<file path="config.mk">
export PLATFORM = ihp-sg13g2
export DESIGN_NAME = mem_port_arbiter
export DESIGN_NICKNAME = d
export VERILOG_FILES = /design/src/rtl/mem_arb_pkg.sv /design/src/rtl/rr_pick2.sv /design/src/rtl/mem_port_arbiter.sv
export SDC_FILE = /design/constraint.sdc
export NUM_CORES = 1
export LEC_CHECK = 0
export BUFFER_PORTS_ARGS = -buffer_cell sg13g2_buf_2
export CAP_MARGIN = 5
export CORE_MARGIN = 20
export CORE_UTILIZATION = 48
export DETAILED_ROUTE_END_ITERATION = 10
export GPL_TIMING_DRIVEN = 0
export PLACE_DENSITY = 0.9
export SLEW_MARGIN = 20
export SYNTH_ARGS = -nofsm -noshare
export SYNTH_HDL_FRONTEND = slang
export SYNTH_SLANG_ARGS = --single-unit
</file>
<file path="constraint.sdc">
create_clock -name clk -period 1.6 [get_ports clk]
set_clock_uncertainty 0.05 [all_clocks]
set_input_delay 0.08 -clock clk [delete_from_list [all_inputs] [get_ports clk]]
set_output_delay 0.08 -clock clk [all_outputs]
set_load 0.1 [all_outputs]
</file>
<file path="src/rtl/mem_arb_pkg.sv">
// Shared types and defaults for the two-requester memory port arbiter.
// Define MEM_ARB_FIXED_PRIO_EN to build the fixed-priority variant.
package mem_arb_pkg;

    localparam int unsigned ADDR_W     = 4;
    localparam int unsigned DATA_W     = 8;
    localparam int unsigned RD_LATENCY = 2;

    typedef logic req_id_t;

    typedef struct packed {
        logic              we;
        logic [ADDR_W-1:0] adr;
        logic [DATA_W-1:0] dat_w;
    } mem_cmd_t;

endpackage

</file>
<file path="src/rtl/rr_pick2.sv">
// Two-way one-hot grant picker: round-robin on the last winner by default,
// fixed priority (req0 first, no last input) when MEM_ARB_FIXED_PRIO_EN is defined.
module rr_pick2
    import mem_arb_pkg::*;
(
`ifndef MEM_ARB_FIXED_PRIO_EN
    input  req_id_t    last,
`endif
    input  logic [1:0] valid,
    output logic [1:0] grant
);

`ifdef MEM_ARB_FIXED_PRIO_EN
    always_comb begin
        grant[0] = valid[0];
        grant[1] = valid[1] & ~valid[0];
    end
`else
    // On a conflict the requester that did not win last time goes first.
    always_comb begin
        grant[0] = valid[0] & (~valid[1] | last);
        grant[1] = valid[1] & (~valid[0] | ~last);
    end
`endif

endmodule

</file>
<file path="src/rtl/mem_port_arbiter.sv">
// Shares one single-port memory between two requesters; reads return two cycles after
// acceptance. MEM_ARB_FIXED_PRIO_EN selects fixed priority instead of round-robin.
module mem_port_arbiter #(
    parameter int unsigned ADDR_W = mem_arb_pkg::ADDR_W,
    parameter int unsigned DATA_W = mem_arb_pkg::DATA_W
) (
    input  logic              clk,
    input  logic              rst,
    input  logic              req0_valid,
    output logic              req0_ready,
    input  logic              req0_we,
    input  logic [ADDR_W-1:0] req0_adr,
    input  logic [DATA_W-1:0] req0_dat_w,
    input  logic              req1_valid,
    output logic              req1_ready,
    input  logic              req1_we,
    input  logic [ADDR_W-1:0] req1_adr,
    input  logic [DATA_W-1:0] req1_dat_w,
    output logic              rsp0_valid,
    output logic [DATA_W-1:0] rsp0_dat_r,
    output logic              rsp1_valid,
    output logic [DATA_W-1:0] rsp1_dat_r,
    output logic [ADDR_W-1:0] mem_adr,
    output logic [DATA_W-1:0] mem_dat_w,
    output logic              mem_we,
    input  logic [DATA_W-1:0] mem_dat_r
);
    import mem_arb_pkg::*;

    logic [1:0] valid;
    logic [1:0] grant;
    req_id_t    cmd_owner;
    req_id_t    rsp_owner;
    logic       cmd_rd;
    logic       rsp_rd;

    assign valid = {req1_valid, req0_valid};

`ifdef MEM_ARB_FIXED_PRIO_EN
    rr_pick2 u_pick (
        .valid (valid),
        .grant (grant)
    );
`else
    req_id_t last;

    rr_pick2 u_pick (
        .last  (last),
        .valid (valid),
        .grant (grant)
    );
`endif

    assign req0_ready = grant[0] & ~rst;
    assign req1_ready = grant[1] & ~rst;

    always_ff @(posedge clk) begin
        if (rst) begin
            mem_adr   <= '0;
            mem_dat_w <= '0;
            mem_we    <= 1'b0;
            cmd_rd    <= 1'b0;
            cmd_owner <= 1'b0;
            rsp_rd    <= 1'b0;
            rsp_owner <= 1'b0;
`ifndef MEM_ARB_FIXED_PRIO_EN
            last      <= 1'b1;
`endif
        end else begin
            if (grant[1]) begin
                mem_adr   <= req1_adr;
                mem_dat_w <= req1_dat_w;
                mem_we    <= req1_we;
                cmd_rd    <= ~req1_we;
                cmd_owner <= 1'b1;
`ifndef MEM_ARB_FIXED_PRIO_EN
                last      <= 1'b1;
`endif
            end else if (grant[0]) begin
                mem_adr   <= req0_adr;
                mem_dat_w <= req0_dat_w;
                mem_we    <= req0_we;
                cmd_rd    <= ~req0_we;
                cmd_owner <= 1'b0;
`ifndef MEM_ARB_FIXED_PRIO_EN
                last      <= 1'b0;
`endif
            end else begin
                mem_we <= 1'b0;
                cmd_rd <= 1'b0;
            end
            rsp_rd    <= cmd_rd;
            rsp_owner <= cmd_owner;
        end
    end

    // Gating with rst also drops a response that falls due in the reset cycle itself.
    assign rsp0_valid = rsp_rd & ~rsp_owner & ~rst;
    assign rsp1_valid = rsp_rd & rsp_owner & ~rst;
    assign rsp0_dat_r = rsp0_valid ? mem_dat_r : '0;
    assign rsp1_dat_r = rsp1_valid ? mem_dat_r : '0;

endmodule

</file>
**Word level (Yosys, flattened, before mapping)**

Index checks and enable logic that the tools add are counted.
W data, S select, Z words.

- Flip-flop bits (word level): 18
- Bits of input ports: 38
- Output and inout port bits: 33

- Mux-type cells: 12
- Bitwise operators: 17
- Reduce and logical (&&, ||, !) cells: 2

Operators by type and width:

| kind | count |
|---|---|
| $mux W8 | 4 |
| $and A1 B1 Y1 | 8 |
| $mux W4 | 2 |
| $not A1 Y1 | 7 |
| $mux W1 | 6 |
| $or A1 B1 Y1 | 2 |
| $reduce_bool A2 Y1 | 1 |
| $reduce_or A2 Y1 | 1 |

**Longest topological paths before layout**

Gate-level depths: netlist of run 1.

- Word-level depth: 5
- Mapped depth: 5

**Modules after synthesis**

From an unflattened synthesis of run 1, not the netlist that was laid out.

- Cells, all modules: 114
- Area total of the unflattened synthesis: 1,916.0 µm²

By module, submodules not included:

| module | times used | cells each | area an instance (µm²) | sequential area each (µm²) |
|---|---|---|---|---|
| mem_port_arbiter | 1 | 110 | 1,883.3 | 881.8 |
| rr_pick2 | 1 | 4 | 32.7 | 0.0 |

**Worst setup path after synthesis of run 1**

OpenSTA, ideal clock, no wires.

- Kind: register to output
- Start point: register rsp_rd
- End point: output port rsp1_dat_r[0]
- Data arrival time: 1.197 ns
- Required time: 1.470 ns
- Slack: 0.273 ns
- Stages on the path, launching flop included: 5
- Cell sequence: dfrbpq_1 > nor2b_1 > and2_1 > buf_1 > and2_1

- Cells in the longest elaborated chain, start to end: 3

Ends and longest elaborated chain:

| element | RTL line | source |
|---|---|---|
| start: declaration | mem_port_arbiter.sv:35 | `logic rsp_rd;` |
| start signal: assignment | mem_port_arbiter.sv:92 | `rsp_rd <= cmd_rd;` |
| $and A1 B1 Y1 (2 in a row) | mem_port_arbiter.sv:99 | `assign rsp1_valid = rsp_rd & rsp_owner & ~rst;` |
| named net rsp1_valid | mem_port_arbiter.sv:21 | `output logic rsp1_valid,` |
| $mux W8 | mem_port_arbiter.sv:101 | `assign rsp1_dat_r = rsp1_valid ? mem_dat_r : '0;` |
| end: declaration | mem_port_arbiter.sv:22 | `output logic [DATA_W-1:0] rsp1_dat_r,` |

The timed path passes the listed nets, and every way through them passes these cells.

**Worst setup path after layout of run 1**

- Start point: register last
- End point: output port req1_ready

- Cells in the longest elaborated chain, start to end: 4

Ends and longest elaborated chain:

| element | RTL line | source |
|---|---|---|
| start: declaration | mem_port_arbiter.sv:45 | `req_id_t last;` |
| start signal: assignment | mem_port_arbiter.sv:67 | `last <= 1'b1;` |
| start signal: assignment | mem_port_arbiter.sv:77 | `last <= 1'b1;` |
| start signal: assignment | mem_port_arbiter.sv:86 | `last <= 1'b0;` |
| $not A1 Y1 | rr_pick2.sv:22 | `grant[1] = valid[1] & (~valid[0] \| ~last);` |
| $or A1 B1 Y1 | rr_pick2.sv:22 |  |
| $and A1 B1 Y1 | rr_pick2.sv:22 |  |
| $and A1 B1 Y1 | mem_port_arbiter.sv:55 | `assign req1_ready = grant[1] & ~rst;` |
| end: declaration | mem_port_arbiter.sv:15 | `output logic req1_ready,` |

Every way passes these cells.

==> run summary, run 1 <==
status -> completed
clock share of power -> 15.4%
Power per Cell Area -> 382 mW/mm^2
Seq/Total Area, Yosys -> 45.7%
Hold Path Depth -> 3
final wirelength -> 5620 um
area growth from synthesis to layout -> 46.8%
Switching Share -> 27.4%
worst skew pair latency -> 0.19 ns
RSZ-0062 raised after global routing -> false
GRT Overall Usage -> 7.44%
total CTS buffers -> 5
final hold viol count -> 0
crit path cell chain -> nand2_1 -> buf_2 -> buf_1 -> nand2_1 -> nor2_1 -> buf_2
Slew Viols, Final -> 0
initial core utilization -> 50.7%
DRC -> 0
Largest delay share family, worst path -> buffers and inverters
synthesized area per cell -> 14.8 um^2
Die Y -> 103 um
post-route setup TNS -> 0 ns
Synth Cell Area -> 0.00193 mm^2
Max Clock Freq -> 0.750 GHz
max-fanout violation count -> 0
first-pass GRT wire length -> 8560 um
most common cell after layout, fill and taps aside -> buf_2
internal power -> 785 uW
htree depth -> 2
Place WS -> 0.445 ns
n_diodes -> 0
maximum root-to-sink buffer count -> 2
PortBufs -> 69
Logic pwr share -> 24.5%
R2R depth -> 5
commonest non-fill, non-tap cells in the layout -> buf_2 (79), and2_1 (30), inv_1 (19), dfrbpq_1 (18), tiehi (18)
first-pass detailed-route iteration total -> 4
wire per inst -> 23.9 um
CTS tree -> built
CP Depth -> 6
GPL Wtd Cong -> 0.607
Crit path buffers/inverters -> 3
#FFs+latches synth -> 18
sequential power share -> 60.1%
period utilization -> 83.4%
pin count of the biggest net entering global routing -> 9
setup violators final -> 0
initial antenna violation count -> 0
clk root buf -> buf_2
vias in the first global route -> 1,309
CP Launch Type -> flop
GRT overflow -> 0
Site Rows -> 16
Sinks on Clock Net -> 18
crit path kind -> reg -> out
Critical Path Sink Type -> output pin
Synth area leader -> dfrbpq_1
DP HPWL -> 4850 um
Post-CTS Setup Repair Bufs -> 0
Critical Path AT -> 1.20 ns
MaxCap Viol Count -> 0
die outline width -> 103 um
worst endpoint required time -> 1.47 ns
synth unique cells -> 19
fin worst setup slack -> 0.266 ns
post-synth top area share -> 45.7%
tap cells -> 0
core area -> 0.00380 mm^2
Slowest-stage cell, CP -> buf_2
antenna-violating nets left -> 0
via/cell ratio -> 5.26
yosys warns -> 1
Psw -> 296 uW
Leak -> 0.0777 uW
maximum VDD drop -> 5090 uV
share of cells above drive strength 1 -> 35.3%
die area -> 0.0107 mm^2
R2R setup slack -> 0.52 ns
hold crit path type -> in -> reg
Vias -> 1,235
Synth Instances -> 130
worst-path fanout max -> 8
worst rel slew slack -> 91.0%
fin nets -> 273
top post-synthesis cells by area -> dfrbpq_1 (46%), and2_1 (14%), a221oi_1 (9.0%), o21ai_1 (7.1%), a21oi_1 (6.6%)
Iteration-0 DRC Markers -> 66
min Tclk post-route -> 1.33 ns
worst slew pin tran -> 0.224 ns
CP peak stage delay -> 0.23 ns
clock slew at reported path FFs -> 0.06 ns
I/O pin count -> 71
## power groups by stage
stage          sequential [uW]  combinational (uW)  clock, uW
6_report                   650                 265        166
2_1_floorplan              745                95.0          0
3_5_place_dp               659                 262          0
3_3_place_gp               658                 251          0
4_1_cts                    650                 264        171
5_1_grt                    651                 282        188
## final cells by class
cell class	instances	area [um^2]
Timing Repair Buffer	81	722
Clock inverter	2	10.9
Clock buffer	5	45.4
Tie cell	18	131
Buffer	10	114
Multi-Input combinational cell	84	833
Inverter	17	92.5
Fill cell	193	973
Sequential cell	18	882
## final timing paths
| kind | startpoint | endpoint |
|---|---|---|
| worst min-delay path | req0_adr[3] | mem_adr[3]$_SDFFE_PP0P_ |
| worst max register to register | last$_SDFFE_PP1P_ | mem_adr[0]$_SDFFE_PP0P_ |
| worst min register to register | cmd_rd$_SDFF_PP0_ | rsp_rd$_SDFF_PP0_ |
| worst max-delay path | last$_SDFFE_PP1P_ | req1_ready |
## cells in the mapped netlist, drive strengths merged
library cell and n:
nand4 1, nor2 2, a21oi 14, nand2 3
tiehi 1, inv 17, and2 30, o21ai 15
a221oi 12, nor2b 4, or4 1, buf 10
nand2b 1, nand3 1, dfrbpq 18
## metrics by stage
stage / cells / hold slack, ns / total power (uW) / area [um^2] / utilization (%)
finish: 235 / 0.0190 / 1080 / 2830 / 74.4
detailed placement: 227 / 0.195 / 921 / 2760 / 72.5
global route: 235 / 0.00435 / 1120 / 2830 / 74.4
CTS: 235 / 0.0133 / 1090 / 2830 / 74.4
floorplan: 147 / 0.104 / 840 / 2050 / -
global placement: 216 / 0.185 / 908 / 2680 / 70.4
## cell families (layout without fill, tap and decap cells)
group | after synthesis | in the layout | share of synthesized area, %
buffers and inverters | 27 | 115 | 10.7
other | 1 | 18 | 0.376
AND/OR/NAND/NOR | 43 | 43 | 20.5
flip-flops | 18 | 18 | 45.7
AO/OA/AOI/OAI | 41 | 41 | 22.7
## what timing repair did
item | 4_1_cts | 5_1_grt
gates resized for setup | 0 | 0
hold buffers | 1 | 0
hold endpoints to repair | 1 | 0
## state kept, by name, summed over array words and instances (netlist names)
signal / flops
mem_dat_w: 8
rsp_rd: 1
mem_we: 1
last: 1
cmd_owner: 1
rsp_owner: 1
mem_adr: 4
cmd_rd: 1
## metal layers
metal	up-vias	track usage, %	routed length [um]
Metal5	-	0	0
Metal4	0	0	217
Metal3	44	12.2	2690
Metal2	547	18.4	2720
Metal1	644	-	-
## worst reg2reg max path: stages, from the launching register on
cell	delay [ns]
dfrbpq_1	0.21
and2_1	0.14
buf_2	0.11
buf_1	0.18
o21ai_1	0.10
a221oi_1	0.14
Power figures use the tool's default switching activity.
==> run 2, diff against run 1 <==
--- a/config.mk
+++ b/config.mk
@@ -5,13 +5,14 @@
 export SDC_FILE = /design/constraint.sdc
 export NUM_CORES = 1
 export LEC_CHECK = 0
+export ABC_AREA = 1
 export BUFFER_PORTS_ARGS = -buffer_cell sg13g2_buf_2
 export CAP_MARGIN = 5
 export CORE_MARGIN = 20
-export CORE_UTILIZATION = 48
+export CORE_UTILIZATION = 46
 export DETAILED_ROUTE_END_ITERATION = 10
 export GPL_TIMING_DRIVEN = 0
-export PLACE_DENSITY = 0.9
+export PLACE_DENSITY = 0.85
 export SLEW_MARGIN = 20
 export SYNTH_ARGS = -nofsm -noshare
 export SYNTH_HDL_FRONTEND = slang
==> constraint.sdc (replaced) <==
create_clock -name clk -period 1.37 [get_ports clk]
set_clock_uncertainty 0.05 [all_clocks]
set_input_delay 0.0685 -clock clk [delete_from_list [all_inputs] [get_ports clk]]
set_output_delay 0.0685 -clock clk [all_outputs]
set_load 0.1 [all_outputs]
==> run summary, run 2 <==
MaxCap Viol Count -> 0 (unchanged)
die outline width -> 107 um (+3.9%)
Slew Viols, Final -> 0 (unchanged)
post-synth top area share -> 42.2% (-3.6 points)
Hold Buf Count CTS -> 3 (+2)
vias in the first global route -> 1,200 (-8.3%)
Critical Path AT -> 1.16 ns (-0.04 ns)
simple logic cell fraction of the synthesized area -> 27.9% (+7.4 points)
core area -> 0.00432 mm^2 (+14%)
Design Power -> 1290 uW (+19%)
Critical Path Sink Type -> flop
worst slew pin tran -> 0.236 ns (+0.0120 ns)
Worst Setup EP -> cmd_rd$_SDFF_PP0_
final hold viol count -> 0 (unchanged)
commonest non-fill, non-tap cells in the layout -> buf_2 (78), inv_1 (40), dfrbpq_1 (18), tiehi (18), nand2_1 (17)
critical register-to-register path endpoint -> cmd_rd$_SDFF_PP0_
Power per Cell Area -> 421 mW/mm^2 (+10%)
yosys warns -> 1 (unchanged)
total CTS buffers -> 5 (unchanged)
wire per inst -> 20.7 um (-13%)
area growth from synthesis to layout -> 46.7% (about the same)
sequential power share -> 58.9% (-1.2 points)
DP HPWL -> 4570 um (-5.8%)
share of cells above drive strength 1 -> 44.2% (+8.8 points)
Biggest register -> mem_dat_w
Vias -> 1,217 (-1.5%)
Synth Instances -> 162 (+25%)
most common cell after layout, fill and taps aside -> buf_2
maximum VDD drop -> 3470 uV (-32%)
WL Metal2 -> 2710 um (-0.40%)
antenna-violating nets left -> 0 (unchanged)
Worst R2R Start -> last$_SDFFE_PP1P_
GRT overflow -> 0 (unchanged)
R2R depth -> 6 (+1)
worst endpoint required time -> 1.41 ns (-0.06 ns)
Leak -> 0.0975 uW (+25%)
synthesized area per cell -> 12.9 um^2 (-13%)
GPL Wtd Cong -> 0.573 (-5.6%)
Iteration-0 DRC Markers -> 39 (-41%)
Synth area leader -> dfrbpq_1
PortBufs -> 70 (+1.4%)
Sinks on Clock Net -> 18 (unchanged)
first-pass detailed-route iteration total -> 4 (unchanged)
hold crit path type -> in -> reg
Top Registers -> mem_dat_w (8), mem_adr (4)
worst skew pair latency -> 0.20 ns (about the same)
#FFs+latches synth -> 18 (unchanged)
crit path from -> last$_SDFFE_PP1P_
CP Launch Type -> flop
period utilization -> 82.1%
clock slew at reported path FFs -> 0.06 ns (about the same)
Max Clock Freq -> 0.889 GHz
R2R setup slack -> 0.25 ns (-0.27 ns)
XOR/XNOR Fraction of Synth Area -> 0% (unchanged)
Seq/Total Area, Yosys -> 42.2% (-3.6 points)
tap cells -> 0 (unchanged)
n_diodes -> 0 (unchanged)
Post-synth top cells -> inv_1 (41), dfrbpq_1 (18), nand2_1 (17), nor2_1 (16)
main combinational cell family by area after synthesis -> simple AND/OR/NAND/NOR gates
Psw -> 365 uW (+23%)
clock share of power -> 15.5% (about the same)
mux share of post-synthesis cell area -> 0% (unchanged)
Post-CTS Setup Repair Bufs -> 0 (unchanged)
RSZ-0062 raised after global routing -> false
fillers -> 217 (+12%)
Logic pwr share -> 25.7% (+1.2 points)
crit path kind -> reg -> reg
top post-synthesis cells by area -> dfrbpq_1 (42%), inv_1 (11%), nand2_2 (6.2%), a21oi_1 (6.1%), o21ai_1 (6.1%)
Switching Share -> 28.3% (+0.91 points)
routed wl Metal3 -> 2670 um (-0.56%)
min Tclk post-route -> 1.12 ns
worst rel slew slack -> 90.6% (-0.48 points)
DRC -> 0 (unchanged)
top-count cell post-synth -> inv_1
max-fanout violation count -> 0 (unchanged)
htree depth -> 2 (unchanged)
initial core utilization -> 48.4% (-2.3 points)
Site Rows -> 17 (+1)
final wirelength -> 5490 um (-2.3%)
Largest register FFs -> 8 (unchanged)
Synth Cell Area -> 0.00209 mm^2 (+8.5%)
Main synth FF type -> dfrbpq_1
clk root buf -> buf_2
pin count of the biggest net entering global routing -> 9 (unchanged)
setup violators final -> 0 (unchanged)
maximum root-to-sink buffer count -> 2 (unchanged)
synth unique cells -> 20 (+1)
cts repair resizes -> 0 (unchanged)
CTS tree -> built
die area -> 0.0115 mm^2 (+8.0%)
final core occ -> 71.1% (-3.3 points)
initial antenna violation count -> 0 (unchanged)
fin nets -> 303 (+11%)
GRT Overall Usage -> 6.68% (-0.76 points)
status -> completed
first-pass GRT wire length -> 7920 um (-7.5%)
worst-path fanout max -> 5 (-3)
post-synthesis compound-gate area fraction -> 12.1% (-11 points)
I/O pin count -> 71 (unchanged)
Die Y -> 107 um (+3.9%)
internal power -> 926 uW (+18%)
via/cell ratio -> 4.59 (-13%)
DR WL Metal4 -> 112 um (-48%)
==> run 2: changes by cell type after synthesis, moves of 14 or more <==
cell | previous run | this run
and2_1 | 30 | 1
inv_1 | 17 | 41
nor2_1 | 1 | 16
nand2_1 | 3 | 17
==> run 2: cell type report <==
type | count | area, um^2 | area share (%)
Multi-Input combinational cell | 94 | 896 | 29.2
Timing Repair Buffer | 79 | 728 | 23.7
Buffer | 7 | 134 | 4.37
Clock inverter | 2 | 10.9 | 0.355
Inverter | 42 | 243 | 7.92
Sequential cell | 18 | 882 | 28.7
Clock buffer | 5 | 45.4 | 1.48
Tie cell | 18 | 131 | 4.26
==> run 2: routing by layer <==
layer	share of wire (%)	global-route usage, %
Metal4	2.0	0
Metal2	49	16.0
Metal5	0	0
Metal3	49	11.3
==> run 2: cell families after synthesis <==
kind of cell           after synthesis
AND/OR/NAND/NOR                     66
AO/OA/AOI/OAI                       28
other                                1
buffers and inverters               49
flip-flops                          18
==> run 2: worst min-delay path by stage <==
stage,startpoint,endpoint,slack (ns),depth (start not counted)
4_1_cts,rst,rsp_owner$_SDFF_PP0_,0.004,2
2_1_floorplan,rst,rsp_rd$_SDFF_PP0_,0.07,1
5_1_grt,req0_we,mem_we$_SDFF_PP0_,0.0006,3
3_3_place_gp,req1_we,cmd_rd$_SDFF_PP0_,0.17,2
3_5_place_dp,req1_we,cmd_rd$_SDFF_PP0_,0.18,2
6_report,rst,rsp_owner$_SDFF_PP0_,0.01,2
==> run 2: critical path: stages, from the launching register on <==
cell	delay (ns)
dfrbpq_1	0.21
nand2_2	0.06
nand2_2	0.10
inv_1	0.06
nand2_2	0.07
o21ai_1	0.09
dlygate4sd3_1	0.38
==> run 2: power by group through the flow <==
stage / Clock (uW) / Combinational (uW) / Sequential, uW
2_1_floorplan: 0 / 127 / 875
3_3_place_gp: 0 / 316 / 770
5_1_grt: 228 / 352 / 762
4_1_cts: 206 / 332 / 760
6_report: 200 / 331 / 760
3_5_place_dp: 0 / 325 / 771
==> run 2: metrics by stage <==
stage / std cells / area, um^2 / setup TNS, ns / setup WS (ns) / hold WS, ns
after floorplan: 179 / 2290 / -0.960 / -0.0600 / 0.0713
after global routing: 265 / 3070 / 0 / 0.190 / 0.000632
after CTS: 265 / 3070 / 0 / 0.272 / 0.00442
after global placement: 249 / 2920 / 0 / 0.505 / 0.173
after detailed placement: 255 / 2960 / 0 / 0.344 / 0.175
final: 265 / 3070 / 0 / 0.246 / 0.0128
